`src/rtl/iob_pcie_tx_arbiter_pkg.sv`:
```
// iob_pcie_tx_arbiter_pkg: shared state encoding and beat-size helper for the PCIe TX arbiter
package iob_pcie_tx_arbiter_pkg;
  typedef enum logic [1:0] {IDLE = 2'd0, REQ = 2'd1, DATA = 2'd2, DONE = 2'd3} tx_state_e;
  function automatic int beat_words(input int dw);
    return dw / 32;
  endfunction
endpackage

```
`src/rtl/iob_pcie_rr_arbiter.sv`:
```
// iob_pcie_rr_arbiter: combinational round-robin pick, first request above ptr_i with wrap
module iob_pcie_rr_arbiter #(
  parameter int N = 2,
  parameter int W = $clog2(N)
) (
  input  logic [N-1:0] req_i,
  input  logic [W-1:0] ptr_i,
  output logic [N-1:0] gnt_o,
  output logic [W-1:0] idx_o
);
  // Scan farthest candidate first so the nearest one after ptr_i overwrites it.
  always_comb begin
    gnt_o = '0;
    idx_o = '0;
    for (int k = N; k >= 1; k--) begin
      if (req_i[W'((int'(ptr_i) + k) % N)]) begin
        gnt_o = '0;
        gnt_o[W'((int'(ptr_i) + k) % N)] = 1'b1;
        idx_o = W'((int'(ptr_i) + k) % N);
      end
    end
  end
endmodule

```
`src/rtl/iob_pcie_tx_arbiter.sv`:
```
// iob_pcie_tx_arbiter: round-robin sharing of one RIFFA PCIe TX channel among NUM_REQ requesters
module iob_pcie_tx_arbiter
  import iob_pcie_tx_arbiter_pkg::*;
#(
  parameter int C_PCI_DATA_WIDTH = 32,
  parameter int NUM_REQ = 2
) (
  input  logic                                CLK,
  input  logic                                RST,
  input  logic [NUM_REQ-1:0]                  REQ_TX,
  input  logic [NUM_REQ-1:0]                  REQ_LAST,
  input  logic [32*NUM_REQ-1:0]               REQ_LEN,
  input  logic [31*NUM_REQ-1:0]               REQ_OFF,
  input  logic [C_PCI_DATA_WIDTH*NUM_REQ-1:0] REQ_DATA,
  input  logic [NUM_REQ-1:0]                  REQ_DATA_VALID,
  output logic [NUM_REQ-1:0]                  REQ_DATA_REN,
  output logic [NUM_REQ-1:0]                  REQ_DONE,
  output logic [NUM_REQ-1:0]                  GRANT,
  output logic                                CHNL_TX_CLK,
  output logic                                CHNL_TX,
  input  logic                                CHNL_TX_ACK,
  output logic                                CHNL_TX_LAST,
  output logic [31:0]                         CHNL_TX_LEN,
  output logic [30:0]                         CHNL_TX_OFF,
  output logic [C_PCI_DATA_WIDTH-1:0]         CHNL_TX_DATA,
  output logic                                CHNL_TX_DATA_VALID,
  input  logic                                CHNL_TX_DATA_REN
);
  localparam int W = $clog2(NUM_REQ);
  localparam int BW = beat_words(C_PCI_DATA_WIDTH);
  tx_state_e            state_q;
  logic [NUM_REQ-1:0]   grant_q, win_gnt;
  logic [W-1:0]         idx_q, ptr_q, win_idx;
  logic [31:0]          len_q, count_q;
  logic [30:0]          off_q;
  logic                 last_q, in_data, beat, reach;
  iob_pcie_rr_arbiter #(.N(NUM_REQ), .W(W)) u_rr (
    .req_i(REQ_TX),
    .ptr_i(ptr_q),
    .gnt_o(win_gnt),
    .idx_o(win_idx)
  );
  assign in_data            = state_q == DATA;
  assign CHNL_TX_CLK        = CLK;
  assign CHNL_TX            = state_q == REQ || in_data;
  assign CHNL_TX_DATA       = in_data ? REQ_DATA[C_PCI_DATA_WIDTH*int'(idx_q) +: C_PCI_DATA_WIDTH] : '0;
  assign CHNL_TX_DATA_VALID = in_data & REQ_DATA_VALID[idx_q];
  assign REQ_DATA_REN       = (in_data && CHNL_TX_DATA_REN) ? grant_q : '0;
  assign REQ_DONE           = state_q == DONE ? grant_q : '0;
  assign GRANT              = grant_q;
  assign CHNL_TX_LEN        = len_q;
  assign CHNL_TX_OFF        = off_q;
  assign CHNL_TX_LAST       = last_q;
  assign beat               = CHNL_TX_DATA_VALID & CHNL_TX_DATA_REN;
  // 33-bit compare so a length near 2^32 can never wrap the count past it.
  assign reach              = ({1'b0, count_q} + 33'(BW)) >= {1'b0, len_q};
  always_ff @(posedge CLK or posedge RST) begin
    if (RST) begin
      state_q <= IDLE;
      grant_q <= '0;
      idx_q   <= '0;
      ptr_q   <= W'(NUM_REQ - 1);
      len_q   <= '0;
      off_q   <= '0;
      last_q  <= 1'b0;
      count_q <= '0;
    end else begin
      case (state_q)
        IDLE: if (|REQ_TX) begin
          state_q <= REQ;
          grant_q <= win_gnt;
          idx_q   <= win_idx;
          len_q   <= REQ_LEN[32*int'(win_idx) +: 32];
          off_q   <= REQ_OFF[31*int'(win_idx) +: 31];
          last_q  <= REQ_LAST[win_idx];
          count_q <= '0;
        end
        REQ: if (CHNL_TX_ACK) state_q <= len_q == 32'd0 ? DONE : DATA;
        DATA: if (beat) begin
          count_q <= count_q + 32'(BW);
          if (reach) state_q <= DONE;
        end
        default: begin
          state_q <= IDLE;
          grant_q <= '0;
          ptr_q   <= idx_q;
        end
      endcase
    end
  end
endmodule

```
`config.mk`:
```
export PLATFORM = ihp-sg13g2
export DESIGN_NAME = iob_pcie_tx_arbiter
export DESIGN_NICKNAME = d
export VERILOG_FILES = /design/src/rtl/iob_pcie_tx_arbiter_pkg.sv /design/src/rtl/iob_pcie_rr_arbiter.sv /design/src/rtl/iob_pcie_tx_arbiter.sv
export SDC_FILE = /design/constraint.sdc
export NUM_CORES = 1
export LEC_CHECK = 0
export BUFFER_PORTS_ARGS = -buffer_cell sg13g2_buf_2
export CORE_UTILIZATION = 30
export DETAILED_ROUTE_END_ITERATION = 10
export GPL_TIMING_DRIVEN = 0
export SLEW_MARGIN = 20
export SYNTH_ARGS = -nofsm -noshare
export SYNTH_HDL_FRONTEND = slang
export SYNTH_SLANG_ARGS = --single-unit
```
`constraint.sdc`:
```
create_clock -name CLK -period 2.2 [get_ports CLK]
set_input_delay 0.33 -clock CLK [delete_from_list [all_inputs] [get_ports CLK]]
set_output_delay 0.33 -clock CLK [all_outputs]
set_load 0.02 [all_outputs]
```
; ---- Yosys cells after proc, flatten, opt, wreduce, memory -nomap -nowiden
; Index checks and enable logic that the tools add are counted.
[classes]
bitwise = 3
n_shift = 3
n_mul = 1
reduce_logical = 14
mux = 30
n_eq_ne = 7
order_cmp = 7
n_addsub = 4
[ops]
columns = cell, n
row1 = $shiftx 64x7->32, 2
row2 = $mux 32, 3
row3 = $pmux 32 s2, 1
row4 = $shiftx 62x7->31, 1
row5 = $add 32x1->33 const B, 1
row6 = $ge 33x32->1, 1
row7 = $add 32x1->32 const B, 1
row8 = $logic_not 32->1, 1
row9 = $mux 2, 9
row10 = $mux 1, 13
row11 = $lt 1x3->1 const B, 2
row12 = $mul 5x1->6 const A, 1
row13 = $pmux 2 s3, 1
row14 = $eq 2x2->1 const B, 2
row15 = $lt 1x2->1 const B, 2
row16 = $ne 2x1->1 const B, 2
row17 = $ne 2x2->1 const B, 2
row18 = $pmux 2 s2, 1
row19 = $reduce_and 2->1, 2
row20 = $reduce_and 4->1, 1
row21 = $reduce_or 2->1, 2
row22 = $logic_and 1x1->1, 3
row23 = $reduce_and 3->1, 1
row24 = $reduce_or 3->1, 1
row25 = 9 further kinds, 13
[totals]
inputBits = 200
out_inout_bits = 105
ff_bits = 102
wordCells = 77

; ---- Longest topological paths before layout
; Gate-level depths: netlist (run 1).
[depth]
word_depth = 9
mapped_depth = 13
mapped_depth_nobuf = 9

; ---- By module
; A second synthesis (run 1) with hierarchy kept.
[hier_totals]
hier_cells = 1003
area_unflattened_um2 = 13264.7
[modules_own_cells]
columns = mod, seq_area_each_um2, cells_each, area_each_um2, instances
row1 = iob_pcie_tx_arbiter, 4996.9, 999, 13228.5, 1
row2 = iob_pcie_rr_arbiter, 0.0, 4, 36.3, 1

==> results of run 1 <==
[per-stage QoR]
| stage | area (sq um) | setup slack (ns) | utilization [%] |
|---|---|---|---|
| 2_1_floorplan | 13300 | 0.349 | - |
| 3_3_place_gp | 16000 | -0.0902 | 36.8 |
| 3_5_place_dp | 16700 | -0.446 | 38.2 |
| 4_1_cts | 17700 | 0.00819 | 40.6 |
| 5_1_grt | 17900 | -0.0530 | 41.1 |
| 6_report | 17900 | 0.0241 | 41.1 |
[worst reg2reg max path, delay by kind of cell (launching register included)]
kind                   cells  stage delay, ns
and+or+nand+nor            5            0.81
buffers and inverters      6            0.60
AOI/OAI and AO/OA          4            0.46
DFF                        1            0.19
[power groups by stage]
stage,Combinational (mW),Sequential (mW),Clock [mW]
3_3_place_gp,0.377,2.54,0.0292
2_1_floorplan,0.194,2.53,0.0186
5_1_grt,0.470,2.51,1.94
4_1_cts,0.407,2.51,1.86
6_report,0.440,2.51,1.84
3_5_place_dp,0.401,2.53,0.0292
[final timing paths]
path	cells after the start	startpoint	to	slack, ns
setup / recovery	15	count_q[1]	state_q[0]	0.02
hold / removal	3	CHNL_TX_ACK	state_q[1]	0.15
hold reg to reg	2	CHNL_TX_OFF[24]	CHNL_TX_OFF[24]	0.28
setup reg to reg	15	count_q[1]	state_q[0]	0.02
min in group asynchronous	4	RST	count_q[17]	0.65
max in group asynchronous	6	RST	CHNL_TX_LEN[30]	1.18
[logic make-up after synthesis]
family,count (synthesis),synth area share (%)
XOR/XNOR,13,1.42
flip-flops,101,37.2
AND/OR/NAND/NOR,442,28.9
buffers and inverters,140,8.19
multiplexers,16,2.18
AO/OA/AOI/OAI,305,22.0
other,1,0.0546
[routing by layer]
layer,GRT usage [%],routed length (microns)
Metal3,15.3,19700
Metal4,0.194,2400
Metal5,0,105
Metal2,23.7,22800
[what timing repair did]
item,in CTS,in global routing
pin swaps,11,17
setup endpoints to repair,3,10
resized for setup,18,19
gates cloned,0,0
setup buffers,7,11
[sequential cells by signal (all words and copies together) (netlist names)]
name,flops
CHNL_TX_LAST,1
CHNL_TX_LEN,32
CHNL_TX_OFF,31
GRANT,1
count_q,32
idx_q,1
ptr_q,1
state_q,2
[layout by cell type, fill, tap and decap left out, types with 2 or more instances in the layout]
cell type  Yosys  layout
nor4_1        15      10
nor4_2         1       6
nand2_1      147     144
o21ai_1      134     134
nand3_1       27      27
nor2b_1       11      11
a21o_1        19      19
nand3b_1       3       3
xnor2_1        7       7
nand2b_1      59      59
a22oi_1       14      14
buf_16         0      18
or2_1          9       9
a21oi_1      127     125
and2_2         1       2
nor3_1        19      17
nand4_1       16      16
nand2_2        0       3
tielo          1       3
buf_8          4      12
mux2_1        16      16
or4_1          3       3
buf_1         91     183
inv_1         28      38
nor2_2         1       2
a21oi_2        0       2
xor2_1         6       6
buf_2         12     318
buf_4          5       5
nor2_1        41      40
dfrbpq_1     101     100
and4_1        10      10
a221oi_1      11      11
and2_1        73      72
and3_1         5       5
nor3_2         0       2
[cell type report]
type | count | share of cell area [%]
plain buffers | 110 | 5.25
clock buffers | 21 | 4.63
clock inverters | 11 | 0.334
inverters | 28 | 0.861
multi-input cells | 776 | 41.0
flip-flops and latches | 101 | 27.6
tie cells | 3 | 0.122
repair buffers | 405 | 20.2
==> results.toml, run 1 <==
[synth]
synth_most_common_cell = "nand2_1"
netlist_top_cells_count = "nand2_1 (147), o21ai_1 (134), a21oi_1 (127), dfrbpq_1 (101), buf_1 (91)"
ys.flop_type = "dfrbpq_1"
yosysTopAreaCell = "dfrbpq_1"
syn_area_per_cell_sq_um = 13.1
ys.warnings.count = 1
synth_cell_type_count = 33
ys_seq_area_share_pct = 37.2
ys_seq_elements = 101
netlist_instances = 1018
synthTopCellsByArea = "dfrbpq_1 (37%), o21ai_1 (9.1%), a21oi_1 (8.7%), nand2_1 (8.0%), and2_1 (5.0%)"
synthesis.area_sq_um = 13300
synth.top_cell.area_share_pct = 37.2

[pwr]
ir_drop_v = 0.00819
pwr-share-comb_pct = 9.2
p_leak_nw = 1690
power.switching_uw = 840
p_int_mw = 3.95
p_per_area_nw_per_um2 = 268
seqPwrFrac_pct = 52.4
p_sw_share_pct = 17.5
p_clk_share_pct = 38.5
total_power_mw = 4.79

[clock_network]
clk_latency_ns = 0.37
hold_buffers = 0
tritoncts = "built"
clk_pin_slew_ns = 0.03

[grt]
grt_usage_pct = 9.59
first_global_vias = 8667
grt_pass1_wl_mm = 65.0
grt_overflow_total = 0
grt_start_max_net_pins = 17
antenna_found_initial = 0

[setup_path]
crit_path_frequent_cell = "buf_8"
critical_path.top_delay_family = "simple AND/OR/NAND/NOR gates"
crit_path_max_incr_delay_ns = 0.25
crit_required_ns = 2.43
crit_buf_inv = 6
worstPathCellList = "buf_8 -> buf_16 -> nand4_1 -> buf_2 -> nor4_2 -> buf_2 -> and4_1 -> buf_8 -> and4_1 -> buf_8 -> o21ai_1 -> a221oi_1 -> nand2b_1 -> a21oi_2 -> a21oi_2"
worst-setup-path-type = "reg2reg"
crit_path_end_kind = "flop"
cp_slowest_cell = "a221oi_1"
cp.arrival_ns = 2.41
start_kind = "flop"
cp_max_fo = 8

[floorplanning]
ios = 305
die_height_microns = 245
start_util_pct = 30.5
n_tap_cell = 0
dieArea_sq_um = 60300
core_region_area_sq_um = 43600
die_w_microns = 245
num_rows = 55

[sta]
fin_crit_ns = 2.18
hold_slack_ns = 0.148
tns_ns = 0
drv_fanout = 1
setup_viol = 0
finalHoldViolCount = 0
finClkSkew_ns = 0.00610
fmax_mhz = 460
max-slew-margin-rel_pct = 84.4
final.period_utilization_pct = 98.9
rsz0062_at_grt = "yes"
worst_pin_slew_ns = 0.391
report.final.slew_viol_count = 0

[final_layout]
regArea_sq_um = 4950
final_cells = 1455
antenna_cells = 0
final_nets = 1646
layout-drive-gt1-share_pct = 25.6
syn2layout_area_growth_pct = 34.8
multi_input_area_sq_um = 7340
fillerInstances = 2863

[routing]
drt_first_iter_violations = 609
drc = 0
vias = 8969
detail-route-antenna-nets = 0
drt_pass1_iterations = 4
wire_per_inst_microns = 30.9
vias_per_cell = 6.16
wl_mm = 45.0

[place]
place.gp.congestion = 0.626
io_buffers = 301
hpwl_mm = 37.0
place_inst = 1408

[worst_hold_path]
holdCritPathClass = "in2reg"

[status]
status = "finished, violations left"
failed_checks = "fanout limit"

[flow_run]
max_cap_violations = 0
(Power assumes the default switching activity.)
==> run 2, diff against run 1 <==
Settings changed: RECOVER_POWER set to 100.
==> run 2 against run 1 <==
The flow still finishes with violations (fanout limit). Final cell count unchanged. Highest routed layer unchanged. Clock power about the same. Global-route usage unchanged. Register-to-register slack about the same. Combinational power down 2%. Critical endpoint unchanged.
==> results.toml, run 2 (synthesis gave the netlist of run 1 again) <==
[final_layout]
final_common_cell = "buf_1"
antenna_cells = 0
final_nets = 1646
final_cell_mix = "buf_1 (285), buf_2 (216), nand2_1 (144)"
syn2layout_area_growth_pct = 33.4
layout-drive-gt1-share_pct = 18.6
fillerInstances = 2904
fin_area_sq_um = 17700

[setup_path]
r2r_slack_ns = 0.03
crit_required_ns = 2.44
cp.arrival_ns = 2.40
worst-setup-path-type = "reg2reg"
start_kind = "flop"
crit_path_end_kind = "flop"
cp_max_fo = 8

[routing]
wl_metal3_mm = 19.6
route.metal4.wl_mm = 2.69
drt-metal2-wl_mm = 22.5
vias_per_cell = 6.16
top_layer = "Metal5"
vias = 8957
wire_per_inst_microns = 30.8
drc = 0
drt_first_iter_violations = 593
wl_mm = 44.8
drt_pass1_iterations = 5
detail-route-antenna-nets = 0

[sta]
max-slew-margin-rel_pct = 84.3
setup_viol = 0
drv_fanout = 1
fmax_mhz = 461
rsz0062_at_grt = "yes"
finalHoldViolCount = 0
worst_pin_slew_ns = 0.395
finClkSkew_ns = 0.00377
report.final.slew_viol_count = 0
final.period_utilization_pct = 98.6
fin_crit_ns = 2.17

[floorplanning]
die_height_microns = 245
n_tap_cell = 0
dieArea_sq_um = 60300
ios = 305
core_region_area_sq_um = 43600
start_util_pct = 30.5
die_w_microns = 245
num_rows = 55

[grt]
grt_pass1_wl_mm = 65.0
first_global_vias = 8667
grt_usage_pct = 9.59
grt_overflow_total = 0
grt_start_max_net_pins = 17
antenna_found_initial = 0

[place]
place.gp.congestion = 0.626
io_buffers = 301
hpwl_mm = 37.0
dpl_cell_area_sq_um = 16700

[clock_network]
clk_latency_ns = 0.37
tritoncts = "built"
clk_pin_slew_ns = 0.03

[status]
status = "finished, violations left"
failed_checks = "fanout limit"

[pwr]
ir_drop_v = 0.00823
p_per_area_nw_per_um2 = 270
total_power_mw = 4.78
p_leak_nw = 1690

[flow_run]
max_cap_violations = 0

[worst_hold_path]
holdCritPathClass = "in2reg"
==> run 2: per-stage QoR <==
stage | util (%) | setup WS, ns | TNS [ns] | std cells | hold WS [ns]
after floorplan | - | 0.349 | 0 | 1020 | 0.281
after global placement | 36.8 | -0.0902 | -0.0902 | 1321 | 0.270
after detailed placement | 38.2 | -0.446 | -0.654 | 1408 | 0.278
after CTS | 40.6 | 0.00819 | 0 | 1445 | 0.114
after global routing | 40.6 | -0.0530 | -0.0530 | 1455 | 0.130
final | 40.6 | 0.0314 | 0 | 1455 | 0.146
==> run 2: final cells by class <==
type	instances	area (sq um)	share of cell area [%]
buffer	110	940	5.30
clock buffer	21	827	4.67
clock inverter	11	59.9	0.338
inverter	28	152	0.860
multi-input combinational	776	7340	41.4
sequential	101	4950	27.9
tie	3	21.8	0.123
timing repair buffer	405	3430	19.4
==> run 2: critical path: stages, from the launching register on <==
cell and delay, ns:
dfrbpq_1 0.17, buf_2 0.07, buf_1 0.17, nand4_1 0.24, nor3_2 0.22, and4_1 0.23, buf_8 0.09, and4_1 0.17
buf_8 0.09, o21ai_1 0.05, a221oi_1 0.25, nand2b_1 0.14, a21oi_2 0.07, a21oi_2 0.08
==> run 2: final timing paths <==
check	start	endpoint	depth (start not counted)
max	count_q[18]	state_q[0]	13
min	CHNL_TX_ACK	state_q[1]	3
max reg2reg	count_q[18]	state_q[0]	13
min reg2reg	CHNL_TX_OFF[24]	CHNL_TX_OFF[24]	2
max in group asynchronous	RST	CHNL_TX_LEN[30]	6
min in group asynchronous	RST	count_q[17]	4
==> run 2: what timing repair did <==
| action | CTS | global route |
|---|---|---|
| gates cloned | 0 | 0 |
| endpoints found under the hold margin | 0 | 0 |
| setup endpoints to repair | 3 | 10 |
| pin swaps | 11 | 17 |
| gates resized for setup | 18 | 19 |
| hold buffers | 0 | 0 |
| setup buffers | 7 | 11 |
==> run 2: where the power goes <==
part,total (mW),switching [mW],internal (mW)
clock,1.84,0.623,1.21
combinational,0.433,0.203,0.230
sequential,2.51,0.0119,2.50
total,4.78,0.838,3.94
==> run 2: per-layer routing <==
layer   up-vias  track usage [%]
Metal2     4101             23.7
Metal5        -                0
Metal3      428             15.3
Metal1     4417                -
Metal4       11            0.194
==> run 3, diff against run 2 <==
Settings changed: BUFFER_PORTS_ARGS -buffer_cell sg13g2_buf_2 to -buffer_cell sg13g2_buf_4.
==> run 3 against run 2 <==
The flow still finishes with violations (fanout limit). Final cell count stayed put. Sequential power hardly changed. Worst setup slack better by 0.063 ns. Design area rose by 5.3%. Die area is the same. Critical path depth grew 1. Routed wire length grew 2.8%. Power up 1.4%. Via count down 1.4%. Clock power barely moved. Hold slack worse by 0.0093 ns. Critical path type unchanged. Critical endpoint unchanged. Largest power group unchanged.
==> results.toml, run 3 (synthesis gave the netlist of run 1 again) <==
[status]
status = "finished, violations left"
failed_checks = "fanout limit"

[final_layout]
layout-drive-gt1-share_pct = 18.1
fillerInstances = 2822
final_common_cell = "buf_1"
final_cell_mix = "buf_1 (290), buf_4 (205), nand2_1 (144)"
final_cells = 1455
syn2layout_area_growth_pct = 40.4
final_core_util_pct = 42.8
antenna_cells = 0
final_nets = 1646

[pwr]
p_sw_share_pct = 17.6
power.switching_uw = 852
p_clk_share_pct = 38.2
seqPwrFrac_pct = 51.8
ir_drop_v = 0.00887
p_per_area_nw_per_um2 = 260
p_leak_nw = 1660
pwr-share-comb_pct = 10.0
p_int_mw = 3.99

[routing]
drc = 0
wl_mm = 46.1
detail-route-antenna-nets = 0
wl_metal3_mm = 20.1
vias_per_cell = 6.07
wire_per_inst_microns = 31.7
route.metal4.wl_mm = 2.74
drt_pass1_iterations = 5
vias = 8833
drt_first_iter_violations = 612
drt-metal2-wl_mm = 23.2

[setup_path]
crit_required_ns = 2.44
worst-setup-path-type = "reg2reg"
cp_max_fo = 8
cp.arrival_ns = 2.35
crit_path_end_kind = "flop"
start_kind = "flop"

[clock_network]
clk_pin_slew_ns = 0.03
clk_latency_ns = 0.37
tritoncts = "built"

[sta]
hold_slack_ns = 0.137
final.period_utilization_pct = 95.7
finClkSkew_ns = 0.00796
fmax_mhz = 475
worst_pin_slew_ns = 0.382
report.final.slew_viol_count = 0
setup_ws_ns = 0.0941
setup_viol = 0
fin_crit_ns = 2.11
drv_fanout = 1
finalHoldViolCount = 0
max-slew-margin-rel_pct = 84.8
rsz0062_at_grt = "no"

[flow_run]
max_cap_violations = 0

[place]
place.gp.congestion = 0.632
hpwl_mm = 38.3
io_buffers = 301
place_inst = 1407
dp_slack_ns = -0.554

[floorplanning]
ios = 305
core_region_area_sq_um = 43600
die_height_microns = 245
dieArea_sq_um = 60300
num_rows = 55
start_util_pct = 30.5
n_tap_cell = 0
die_w_microns = 245

[grt]
first_global_vias = 8960
grt_start_max_net_pins = 17
grt_pass1_wl_mm = 67.6
grt_usage_pct = 10.0
antenna_found_initial = 0
grt_overflow_total = 0

[worst_hold_path]
holdCritPathClass = "in2reg"
## run 3: per-layer routing
metal   vias up  global-route usage (%)  share of wire, %
Metal4        6                   0.711               5.9
Metal3      325                    15.8                44
Metal5        -                       0              0.12
Metal2     4090                    24.5                50
Metal1     4412                       -                 -
## run 3: layout make-up
type	instances	area, sq um	area share [%]
flip-flops and latches	101	4950	26.5
repair buffers	408	4470	24.0
tie cells	3	21.8	0.117
clock inverters	11	59.9	0.321
plain buffers	107	855	4.58
clock buffers	21	827	4.43
multi-input cells	776	7320	39.2
inverters	28	152	0.817
## run 3: power groups by stage
stage | logic [mW] | registers (mW) | clock network [mW]
after floorplan | 0.194 | 2.53 | 0.0186
after global placement | 0.464 | 2.54 | 0.0376
after detailed placement | 0.495 | 2.53 | 0.0376
after CTS | 0.503 | 2.51 | 1.89
after global routing | 0.517 | 2.51 | 1.96
final | 0.483 | 2.51 | 1.85
## run 3: worst paths after layout
kind | startpoint | end | slack, ns | cells after the start
max | count_q[0] | state_q[0] | 0.09 | 14
min | CHNL_TX_ACK | state_q[1] | 0.14 | 3
max reg2reg | count_q[0] | state_q[0] | 0.09 | 14
min reg2reg | CHNL_TX_OFF[8] | CHNL_TX_OFF[8] | 0.28 | 2
max in group asynchronous | RST | CHNL_TX_OFF[7] | 0.89 | 7
min in group asynchronous | RST | count_q[22] | 0.51 | 3
## run 3: timing repair
action | CTS | global route
resized for setup | 21 | 11
gates cloned | 0 | 0
pin swaps | 10 | 19
setup buffers | 21 | 5
hold buffers | 0 | 0
endpoints found under the setup margin | 3 | 26
## run 3: per-stage QoR
step / instance area [sq um] / TNS, ns / power, mW
6_report: 18700 / 0 / 4.85
5_1_grt: 18700 / 0 / 4.99
4_1_cts: 19400 / 0 / 4.91
3_5_place_dp: 18300 / -0.840 / 3.06
3_3_place_gp: 17700 / -0.0945 / 3.04
2_1_floorplan: 13300 / 0 / 2.75
## run 3: worst max-delay path: stages, from the launching register on
cell	delay, ns
dfrbpq_2	0.19
buf_8	0.08
nand4_1	0.17
buf_2	0.13
buf_4	0.10
or4_1	0.26
buf_2	0.12
buf_4	0.10
nor3_2	0.10
mux2_1	0.19
o21ai_1	0.11
nand2_1	0.07
a221oi_1	0.18
nand2_2	0.11
a21oi_2	0.08
